<file path="src/rtl/custom_fifo_rd_ctrl.sv">
// Read-side controller for the asynchronous FIFO: synchronizes the write Gray pointer,
// owns the read pointer and empty flag, and presents popped words on a valid/ready port.
module custom_fifo_rd_ctrl #(
    parameter int ADDRSIZE = 4,
    parameter int DATASIZE = 8
) (
    input  logic                rclk_i,
    input  logic                rrst_n_i,
    input  logic [ADDRSIZE:0]   wptr_gray_i,
    input  logic [DATASIZE-1:0] mem_dout_i,
    input  logic                dready_i,
    output logic [ADDRSIZE-1:0] rd_addr_o,
    output logic [ADDRSIZE:0]   rptr_gray_o,
    output logic                ren_o,
    output logic                fifo_empty_o,
    output logic [DATASIZE-1:0] dout_o,
    output logic                dvalid_o,
    output logic [ADDRSIZE:0]   rlevel_o
);

    localparam int PW = ADDRSIZE + 1;

    function automatic logic [PW-1:0] gray2bin(input logic [PW-1:0] g);
        logic [PW-1:0] b;
        b[PW-1] = g[PW-1];
        for (int i = PW - 2; i >= 0; i--) begin
            b[i] = b[i+1] ^ g[i];
        end
        return b;
    endfunction

    function automatic logic [PW-1:0] bin2gray(input logic [PW-1:0] b);
        return b ^ (b >> 1);
    endfunction

    logic [PW-1:0]       wq1_r;
    logic [PW-1:0]       wq2_r;
    logic [PW-1:0]       rbin_r;
    logic [PW-1:0]       rgray_r;
    logic                empty_r;
    logic [DATASIZE-1:0] dout_r;
    logic                dvalid_r;

    logic                pop_s;
    logic [PW-1:0]       rbin_next_s;
    logic [PW-1:0]       rgray_next_s;
    logic                empty_next_s;
    logic [PW-1:0]       level_s;

    // Pop decision, next read pointer and next empty state.
    always_comb begin
        pop_s        = 1'b0;
        rbin_next_s  = rbin_r;
        rgray_next_s = rgray_r;
        empty_next_s = 1'b1;
        level_s      = {PW{1'b0}};

        pop_s        = ~empty_r & (~dvalid_r | dready_i);
        rbin_next_s  = rbin_r + {{ADDRSIZE{1'b0}}, pop_s};
        rgray_next_s = bin2gray(rbin_next_s);
        // Compared against the current synchronized pointer: may be pessimistically empty
        // for one cycle but never falsely non-empty.
        empty_next_s = (rgray_next_s == wq2_r);
        level_s      = gray2bin(wq2_r) - rbin_r;
    end

    // Two-flop synchronizer for the write-domain Gray pointer.
    always_ff @(posedge rclk_i or negedge rrst_n_i) begin
        if (!rrst_n_i) begin
            wq1_r <= {PW{1'b0}};
            wq2_r <= {PW{1'b0}};
        end else begin
            wq1_r <= wptr_gray_i;
            wq2_r <= wq1_r;
        end
    end

    // Read pointer (binary and Gray) and registered empty flag.
    always_ff @(posedge rclk_i or negedge rrst_n_i) begin
        if (!rrst_n_i) begin
            rbin_r  <= {PW{1'b0}};
            rgray_r <= {PW{1'b0}};
            empty_r <= 1'b1;
        end else begin
            rbin_r  <= rbin_next_s;
            rgray_r <= rgray_next_s;
            empty_r <= empty_next_s;
        end
    end

    // Output data register: loads on pop, holds while stalled, drops valid once taken.
    always_ff @(posedge rclk_i or negedge rrst_n_i) begin
        if (!rrst_n_i) begin
            dout_r   <= {DATASIZE{1'b0}};
            dvalid_r <= 1'b0;
        end else if (pop_s) begin
            dout_r   <= mem_dout_i;
            dvalid_r <= 1'b1;
        end else if (dready_i) begin
            dout_r   <= dout_r;
            dvalid_r <= 1'b0;
        end else begin
            dout_r   <= dout_r;
            dvalid_r <= dvalid_r;
        end
    end

    assign rd_addr_o    = rbin_r[ADDRSIZE-1:0];
    assign rptr_gray_o  = rgray_r;
    assign ren_o        = pop_s;
    assign fifo_empty_o = empty_r;
    assign dout_o       = dout_r;
    assign dvalid_o     = dvalid_r;
    assign rlevel_o     = level_s;

endmodule

</file>
<file path="config.mk">
export PLATFORM = asap7
export DESIGN_NAME = custom_fifo_rd_ctrl
export DESIGN_NICKNAME = d
export VERILOG_FILES = /design/src/rtl/custom_fifo_rd_ctrl.sv
export SDC_FILE = /design/constraint.sdc
export NUM_CORES = 1
export LEC_CHECK = 0
export ABC_AREA = 1
export BUFFER_PORTS_ARGS = -buffer_cell BUFx3_ASAP7_75t_R
export CORE_ASPECT_RATIO = 1.75
export CORE_MARGIN = 1.5
export CORE_UTILIZATION = 50
export CORNER = BC
export DETAILED_ROUTE_END_ITERATION = 7
export HOLD_SLACK_MARGIN = 12.0
export PLACE_DENSITY = 0.76
export RECOVER_POWER = 50
export SYNTH_ARGS = -nofsm -noshare
export SYNTH_HDL_FRONTEND = slang
export SYNTH_SLANG_ARGS = --single-unit
</file>
<file path="constraint.sdc">
# times in ps, capacitances in fF
create_clock -name rclk_i -period 350 [get_ports rclk_i]
set_input_delay 17.5 -clock rclk_i [delete_from_list [all_inputs] [get_ports rclk_i]]
set_output_delay 17.5 -clock rclk_i [all_outputs]
set_load 10 [all_outputs]
</file>
* Yosys cells after proc, flatten, opt, wreduce, memory -nomap -nowiden
Cells that the tools add are included.
** Storage, ports and cells
- Output and inout bits :: 25
- Bits of input ports :: 16
- Logic and storage cells :: 22
- Flip-flop bits (word level) :: 30
** Cells by class
- Add/sub/neg operators :: 2
- Reductions and logical operators :: 1
- Multiplexer cells :: 2
- Bitwise gates (word level) :: 9
- Equal/unequal tests :: 1
** Operators with widths (number)
- 5-bit by 1-bit adder with 5-bit output :: 1
- 5-bit equality test :: 1
- 5-bit subtractor :: 1
- 5-bit by 4-bit XOR with 5-bit output :: 1
- 1-bit XOR :: 4
- 1-bit 2-to-1 mux :: 2
- 1-bit inverter :: 2
- 2-bit nonzero test :: 1
- 1-bit bitwise AND :: 1
- 1-bit OR :: 1

* Longest topological paths before layout
Gate-level depths: netlist of run 1.
- Depth after elaboration :: 6
- Mapped depth :: 9
- Gate-level depth less buffers :: 9

* Least setup slack after synthesis of run 1
OpenSTA, ideal clock, no wires.
- Kind :: register to output
- From :: reg wq2_r[3]
- To :: out rlevel_o[2]
- Cell stages (with the launch flop) :: 9
- Path buffers :: 0
- Arrival :: 347.1 ps
- Data required time :: 332.5 ps
- Slack :: -14.6 ps
- Cells stage by stage :: DFFASRHQNx1 > XOR2x1 > XOR2x1 > XOR2x2 > XNOR2x1 > AND2x2 > FAx1 > INVx1 > FAx1
** Between the ends
- Longest elaborated chain between the ends :: 5
** Ends and longest elaborated chain
- from (decl) :: RTL line 37 : logic [PW-1:0] wq2_r;
- from (signal assigned) :: RTL line 71 : wq2_r <= {PW{1'b0}};
- from (signal assigned) :: RTL line 74 : wq2_r <= wq1_r;
- 1-bit XOR * (2 in a row) :: RTL line 27 : b[i] = b[i+1] ^ g[i];
- 1-bit XOR (2 in a row) :: RTL line 27
- 5-bit subtractor * :: RTL line 64 : level_s = gray2bin(wq2_r) - rbin_r;
- to (decl) :: RTL line 18 : output logic [ADDRSIZE:0] rlevel_o
Every way passes the cells marked *; elsewhere a longest branch is shown, timed or not.

* Worst setup path in the final report of run 1
- From :: reg wq2_r[3]
- To :: out rlevel_o[3]
** Between the ends
- Longest elaborated chain between the ends :: 5
** Ends and longest elaborated chain (RTL line)
- 1-bit XOR * :: 27
- 1-bit XOR (3 in a row) :: 27
- 5-bit subtractor * :: 64
Marks and branches as above.

==> flow_summary.ini, run 1 <==
[pwr]
seqPwrFrac = 0.236
switching_share = 0.513
p_switching_uw = 403
vdd_drop_max_mv = 11.2
leakage_nw = 15.1
pwr_density_cell_nw_per_um2 = 25500
p_int_uw = 382
pwr-share-clk = 0.097
combinationalPowerShare = 0.667
total_power_uw = 786

[min_path]
hold_depth = 4
hold_class = in2reg
min-delay-start = wptr_gray_i[2]
hold_path_end = wq1_r[2]

[timing]
rsz0062_at_grt = no
hold_viol_final = 0
timing.fmax_mhz = 3020
setup_violations = 0
period_share = 0.947
worst_slack_ps = 18.7
finClkSkew_ps = 3.26
drv_slew = 0
worstMarginPinSlew_ps = 93.8
slew_headroom = 0.707
min_period_ps = 331

[yosys]
async_flop_share = 1.00
avgSynthCellArea_um2 = 0.151
synth-xor-area-share = 0.116
seq_area_frac_synth = 0.515
yosys.area_share.simple = 0.153
synth_seq_cells = 29
yosysTopAreaCellShare = 0.515
synth_top_area_cell = DFFASRHQNx1
yosys_warnings = 1
yosys-top-cells-count = 32 x INVx1, 29 x DFFASRHQNx1, 13 x AND2x2, 13 x NAND2x1, 9 x AO21x1
ys_types = 20
synthFlopType = DFFASRHQNx1
synth_area_um2 = 21.3
post-synth-top-count-cell = INVx1
synth_cells = 141
yosys.area_share.adder = 0.0191
synthTopCellsByArea = DFFASRHQNx1 52%, INVx1 6.6%, XOR2x2 6.0%
synth_compound_area_frac = 0.113
synth_comb_area_leader = simple AND/OR/NAND/NOR gates

[finish]
num_antenna_cells = 0
nFillCells = 216
syn_to_final_growth_pct = 44.2
nets = 267
drive_above_1_share = 0.442
final_cell_area_um2 = 30.8

[critical_path]
path_class = reg2out
r2r-start = dvalid_o
worstPathMaxFanout = 3
cp-end-kind = output pin
cp-startpoint = wq2_r[3]
worstPathArrival_ps = 314
ff2ff_setup_slack_ps = 130
cp.required_ps = 333
cp-start-kind = flop
worstReg2RegEnd = fifo_empty_o
reg2reg_depth = 7

[placement]
place.gp.congestion = 0.521
place_area_um2 = 27.6
io_buffer_count = 40
dp_hpwl_um = 313
preCtsSetupSlack_ps = 58.8

[clocking]
cts_tree = built
ctsHoldBuffers = 36
clkSlewWorstSetupHoldPaths_ps = 18
numCtsBuffers = 5
cts_resized = 0
htree_num_levels = 2
cts.sinks = 29
clk_latency_ps = 36
clk_path_buf_depth = 2
cts_setup_buffers = 0
root_buffer = BUFx2

[routing]
antenna_left = 0
post_drt_wl_per_cell_um = 1.32
first_iter_violations = 30
viasPerCell = 4.74
drt_first_pass_iters = 2
vias = 1473
drt-total-wl_um = 409
drc = 0

[die]
die_h_um = 11.6
dieArea_um2 = 92.4
coreArea_um2 = 41.1
start_util = 0.519
die_w_um = 7.94
rows = 31
ios = 41

[global_routing]
gr-total-overflow = 0
grt_start_max_net_pins = 30
grt_pass1_vias = 1595
grt_pass1_wl_um = 676
track_usage = 0.0591

[flow_run]
max_cap_violations = 0

[outcome]
status = completed
-- flip-flops by register name (all words and copies together), names as in the netlist --
signal        cells
dout_o            8
rbin_r            5
wq1_r             5
wq2_r             5
rptr_gray_o       4
dvalid_o          1
fifo_empty_o      1
-- power by group through the flow --
| stage | clock (mW) | combinational [mW] | sequential [mW] |
|---|---|---|---|
| after floorplan | 0 | 0.430 | 0.175 |
| final | 0.0761 | 0.524 | 0.186 |
| after global routing | 0.0810 | 0.541 | 0.188 |
| after CTS | 0.0766 | 0.530 | 0.186 |
| after global placement | 0 | 0.515 | 0.188 |
| after detailed placement | 0 | 0.520 | 0.189 |
-- critical path, cell delays in order, from the launching register on --
cell and delay [ps]:
DFFASRHQNx1 53, XOR2x1 27, XOR2x1 23, XOR2x2 28, XNOR2x1 20, AND2x2 19, FAx1 22, INVx1 14
FAx1 20, XNOR2x2 29, BUFx3 20
-- logic make-up after synthesis --
group,Yosys count
compound gates,23
other cells,1
simple gates,34
flops,29
xor+xnor,15
fa+ha+maj,2
buf+inv,37
-- routing by layer --
metal / up-vias / global-route usage / routed length (um)
M7: - / 0 / 0
M2: 794 / 0.0933 / 117
M6: 0 / 0 / 0
M1: 587 / - / -
M5: 0 / 0.0268 / 20
M3: 70 / 0.136 / 239
M4: 22 / 0.0279 / 33
-- final cells by class --
type,instances,area [um2],area share
clock buffer,7,0.612,0.0199
inverter,34,1.52,0.0493
multi-input combinational,74,8.54,0.278
sequential,29,11.0,0.357
tap,62,1.81,0.0588
tie,29,1.27,0.0412
timing repair buffer,76,6.02,0.196
-- cells in the final DEF (no fill, tap or decap), types with 4 or more instances in the layout --
cell type	instances
XOR2x2	8
DFFASRHQNx1	29
AO21x1	9
NAND2x1	13
BUFx3	33
AND2x2	13
OAI21x1	7
NOR2x1	4
BUFx2	49
INVx1	32
AOI21x1	6
TIEHIx1	29
-- metrics by stage --
stage	hold WS, ps	setup TNS [ps]	cells	utilization
floorplan	-8.29	-12.9	169	-
detailed placement	17.8	0	268	0.672
CTS	12.7	0	311	0.750
global route	12.9	0	311	0.748
finish	14.9	0	311	0.748
global placement	17.7	0	268	0.672
-- how the worst max path moves through the flow --
| stage | endpoint | slack, ps | cells after the start |
|---|---|---|---|
| floorplan | rlevel_o[2] | -13 | 8 |
| global placement | rlevel_o[3] | 61 | 10 |
| global route | rlevel_o[3] | 9 | 10 |
| detailed placement | rlevel_o[3] | 59 | 10 |
| finish | rlevel_o[3] | 19 | 10 |
| CTS | rlevel_o[3] | 17 | 10 |
Power figures use the tool's default switching activity.
==> run 2: changes to the inputs <==
--- a/config.mk
+++ b/config.mk
@@ -7,7 +7,6 @@
 export LEC_CHECK = 0
 export ABC_AREA = 1
 export BUFFER_PORTS_ARGS = -buffer_cell BUFx3_ASAP7_75t_R
-export CORE_ASPECT_RATIO = 1.75
 export CORE_MARGIN = 1.5
 export CORE_UTILIZATION = 50
 export CORNER = BC
==> run 2 against run 1 <==
Critical path depth did not move. Largest power group unchanged. Utilization rose by 1.6 points. Power rose by 1.4%. Sequential share of layout area barely moved. Critical path type unchanged. Maximum frequency fell by 1.6%. Die area fell by 1.7%. Clock skew rose by 0.089 ps. Global-route usage rose by 0.62 points. Highest routed layer unchanged.
==> flow_summary.ini, run 2 (synthesized netlist as in run 1, its figures left out) <==
[outcome]
status = completed

[critical_path]
cp_num_buf_inv = 2
worstPathArrival_ps = 319
worstPathMaxFanout = 3
cpPeakStageDelay_ps = 54
worstReg2RegEnd = fifo_empty_o
ff2ff_setup_slack_ps = 130
crit_family = XOR/XNOR gates
path_class = reg2out
cp-start-kind = flop
cp_slowest_cell = DFFASRHQNx1
r2r-start = dvalid_o
cp.required_ps = 333
path_cells = XOR2x1, XOR2x1, XOR2x2, XNOR2x1, AND2x2, FAx1, INVx1, FAx1, XNOR2x2, BUFx3
reg2reg_depth = 7
cp-end-kind = output pin

[placement]
placed_cells = 252
io_buffer_count = 40
place_area_um2 = 27.2
dp_hpwl_um = 327
preCtsSetupSlack_ps = 56.1
place.gp.congestion = 0.491

[clocking]
clk_latency_ps = 37
clk_path_buf_depth = 2
clkSlewWorstSetupHoldPaths_ps = 20
cts.sinks = 29
numCtsBuffers = 5
cts_resized = 0
root_buffer = BUFx2
cts_tree = built
htree_num_levels = 2

[routing]
first_iter_violations = 29
antenna_left = 0
drt-total-wl_um = 450
drt_first_pass_iters = 3
vias = 1557
drc = 0
post_drt_wl_per_cell_um = 1.50
viasPerCell = 5.17

[pwr]
total_power_uw = 797
pwr_density_cell_nw_per_um2 = 25900
vdd_drop_max_mv = 8.16
leakage_nw = 15.4

[timing]
tns_ps = 0
worstMarginPinSlew_ps = 98.9
slew_headroom = 0.691
min_period_ps = 337
period_share = 0.962
rsz0062_at_grt = no
finClkSkew_ps = 3.35
holdWs_ps = 14.1
setup_violations = 0
hold_viol_final = 0
drv_slew = 0
worst_slack_ps = 13.3
timing.fmax_mhz = 2970

[finish]
drive_above_1_share = 0.455
final_cell_area_um2 = 30.7
postLayoutCoreUtil = 0.764
final_common_cell = BUFx2
final_cell_mix = 53 x BUFx2, 34 x BUFx3, 32 x INVx1, 29 x DFFASRHQNx1, 29 x TIEHIx1
largest_reg_flops = 8
nets = 272
nFillCells = 215
syn_to_final_growth_pct = 44.2
num_antenna_cells = 0
instances_no_fill = 301

[global_routing]
grt_start_max_net_pins = 30
gr-total-overflow = 0
track_usage = 0.0653
grt_pass1_vias = 1609
grt_pass1_wl_um = 728

[die]
dieArea_um2 = 90.8
rows = 23
die_w_um = 9.53
start_util = 0.530
die_h_um = 9.53
coreArea_um2 = 40.2
ios = 41

[min_path]
hold_class = in2async

[flow_run]
max_cap_violations = 0
run 2: cell count changes in the layout (fill, tap and decap cells not counted), sizes merged:
cell | previous run | this run
INV | 34 | 35
BUF | 83 | 88
run 2: worst register-to-register path: stages, from the launching register on:
cell and delay [ps]:
DFFASRHQNx1 53, OAI21x1 44, NOR2x1 34, NAND3x1 25, XOR2x2 27, AOI21x1 10, NAND2x1 8, NOR2x1 7
run 2: final cells by class:
class / instances / area [um2] / area share
timing repair buffer: 81 / 6.40 / 0.208
clock inverter: 1 / 0.0729 / 0.00237
inverter: 34 / 1.52 / 0.0493
multi-input combinational: 74 / 8.54 / 0.278
sequential: 29 / 11.0 / 0.358
tap: 46 / 1.34 / 0.0436
tie: 29 / 1.27 / 0.0413
clock buffer: 7 / 0.612 / 0.0199
run 2: how the worst max path moves through the flow:
stage                   from           to  slack (ps)  cells after the start
global placement    wq2_r[3]  rlevel_o[3]          62                     10
finish              wq2_r[3]  rlevel_o[3]          13                     10
global route        wq2_r[3]  rlevel_o[3]           3                     10
floorplan           wq2_r[3]  rlevel_o[2]         -13                      8
CTS                 wq2_r[3]  rlevel_o[3]          13                     10
detailed placement  wq2_r[3]  rlevel_o[3]          56                     10
run 2: where the power goes:
group | switching [mW] | internal, mW | total (mW)
registers | 0.0331 | 0.153 | 0.186
clock network | 0.0440 | 0.0370 | 0.0810
logic | 0.334 | 0.196 | 0.530
run 2: repair_timing:
item,CTS,global route
hold buffers,41,0
hold endpoints to repair,43,0
setup buffers,0,0
setup endpoints to repair,0,0
run 2: per-layer routing:
layer | share of wire | GRT usage | routed length (um) | vias to the layer above
M1 | - | - | - | 599
M2 | 0.29 | 0.102 | 131 | 840
M3 | 0.59 | 0.159 | 264 | 85
M4 | 0.064 | 0.0283 | 29 | 33
M5 | 0.056 | 0.0246 | 25 | 0
M6 | 0 | 0 | 0 | 0
M7 | 0 | 0 | 0 | -
==> run 3: changes to the inputs <==
--- a/config.mk
+++ b/config.mk
@@ -8,11 +8,11 @@
 export ABC_AREA = 1
 export BUFFER_PORTS_ARGS = -buffer_cell BUFx3_ASAP7_75t_R
 export CORE_MARGIN = 1.5
-export CORE_UTILIZATION = 50
+export CORE_UTILIZATION = 43
 export CORNER = BC
 export DETAILED_ROUTE_END_ITERATION = 7
 export HOLD_SLACK_MARGIN = 12.0
-export PLACE_DENSITY = 0.76
+export PLACE_DENSITY = 0.68
 export RECOVER_POWER = 50
 export SYNTH_ARGS = -nofsm -noshare
 export SYNTH_HDL_FRONTEND = slang
==> run 3 against run 2 <==
Sequential power is essentially flat. Combinational power decreased by 0.9%. Sequential cell count did not move. Sequential share of layout area rose by 0.22 points. Critical endpoint unchanged. Via count decreased by 5.5%. Largest cell class unchanged. First-iteration DRC count shrank 21%. Routed wire length decreased by 11%. Highest routed layer unchanged. Clock-buffer cell count stayed put. Cell area shrank 0.62%. Maximum frequency rose by 1.0%.
==> flow_summary.ini, run 3 (synthesized netlist as in run 1, its figures left out) <==
[global_routing]
gr-total-overflow = 0
track_usage = 0.0519
grt_util_m4 = 0.0308
grt_util_m3 = 0.105
grtUsagem2 = 0.100
grt_busiest_layer = M3
grt_pass1_vias = 1499
grt_start_max_net_pins = 30
grt_pass1_wl_um = 663

[finish]
drive_above_1_share = 0.446
largest_reg_flops = 8
syn_to_final_growth_pct = 43.3
final_cell_mix = 51 x BUFx2, 33 x BUFx3, 32 x INVx1, 29 x DFFASRHQNx1, 29 x TIEHIx1
nets = 269
postLayoutCoreUtil = 0.645
num_antenna_cells = 0
final_common_cell = BUFx2

[min_path]
hold_depth = 4
hold_path_end = wq1_r[4]
hold_class = in2reg
min-delay-start = wptr_gray_i[4]

[critical_path]
path_depth = 10
r2r-start = dvalid_o
cp-end-kind = output pin
path_class = reg2out
ff2ff_setup_slack_ps = 132
cp.required_ps = 333
worstReg2RegEnd = fifo_empty_o
reg2reg_depth = 7
cpPeakStageDelay_ps = 54
path_cells = XOR2x1, XOR2x1, XOR2x2, XNOR2x1, AND2x2, FAx1, INVx1, FAx1, XNOR2x2, BUFx3
cp_slowest_cell = DFFASRHQNx1
worstPathMaxFanout = 3
worstPathArrival_ps = 316
crit_family = XOR/XNOR gates
cp_num_buf_inv = 2
cp-start-kind = flop

[pwr]
p_int_uw = 383
total_power_uw = 786
combinationalPowerShare = 0.668
leakage_nw = 15.2
p_switching_uw = 403
switching_share = 0.513
seqPwrFrac = 0.236
pwr_density_cell_nw_per_um2 = 25700
vdd_drop_max_mv = 4.06
pwr-share-clk = 0.096

[timing]
setup_violations = 0
worstMarginPinSlew_ps = 94.9
finClkSkew_ps = 2.18
min_period_ps = 333
tns_ps = 0
rsz0062_at_grt = no
hold_viol_final = 0
drv_slew = 0
timing.fmax_mhz = 3000
period_share = 0.952
slew_headroom = 0.704
holdWs_ps = 14.4

[clocking]
root_buffer = BUFx2
cts_setup_buffers = 0
ctsHoldBuffers = 36
clkSlewWorstSetupHoldPaths_ps = 19
cts.sinks = 29
cts_resized = 0
numCtsBuffers = 5
htree_num_levels = 2
clk_latency_ps = 35
clk_path_buf_depth = 2
cts_tree = built

[die]
die_w_um = 10.0
die_h_um = 10.0
ios = 41
rows = 25
dieArea_um2 = 101
coreArea_um2 = 47.4
start_util = 0.450

[routing]
vias = 1472
drt_first_pass_iters = 2
post_drt_wl_per_cell_um = 1.33
viasPerCell = 4.89
first_iter_violations = 23
drt-total-wl_um = 401
antenna_left = 0
drc = 0

[placement]
place.gp.congestion = 0.517
dp_hpwl_um = 307
io_buffer_count = 40

[flow_run]
max_cap_violations = 0

[outcome]
status = completed
-- run 3: routing by layer --
metal  wire, um  vias up  part of all wire
M6            0        0                 0
M5           12        0             0.030
M7            0        -                 0
M4           43       18              0.11
M1            -      592                 -
M3          202       80              0.50
M2          143      782              0.36
-- run 3: how the worst max path moves through the flow --
stage          startpoint          end  slack (ps)
5_1_grt          wq2_r[3]  rlevel_o[3]           6
4_1_cts          wq2_r[3]  rlevel_o[3]          15
2_1_floorplan    wq2_r[3]  rlevel_o[2]         -13
3_3_place_gp     wq2_r[3]  rlevel_o[3]          62
3_5_place_dp     wq2_r[3]  rlevel_o[3]          58
6_report         wq2_r[3]  rlevel_o[3]          17
-- run 3: worst min-delay path: cells and delay by family --
kind     cells  cell delay (ps)
buf+inv      4               46
-- run 3: cell type report --
type                            count  area (um2)
Sequential cell                    29        11.0
Tap cell                           50        1.46
Multi-Input combinational cell     74        8.54
Timing Repair Buffer               78        6.17
Tie cell                           29        1.27
Inverter                           34        1.52
Fill cell                         261        16.8
Clock buffer                        7       0.612
-- run 3: power groups by stage --
stage | combinational (mW) | clock, mW | sequential [mW]
3_5_place_dp | 0.521 | 0 | 0.189
2_1_floorplan | 0.430 | 0 | 0.175
4_1_cts | 0.531 | 0.0769 | 0.186
6_report | 0.525 | 0.0753 | 0.185
5_1_grt | 0.543 | 0.0800 | 0.187
3_3_place_gp | 0.517 | 0 | 0.189
-- run 3: through the flow --
| stage | cell area (um2) | cells | worst slack [ps] |
|---|---|---|---|
| floorplan | 22.6 | 169 | -12.9 |
| global placement | 27.3 | 256 | 61.7 |
| detailed placement | 27.3 | 256 | 57.9 |
| CTS | 30.5 | 299 | 15.4 |
| global route | 30.6 | 301 | 6.01 |
| finish | 30.6 | 301 | 16.8 |
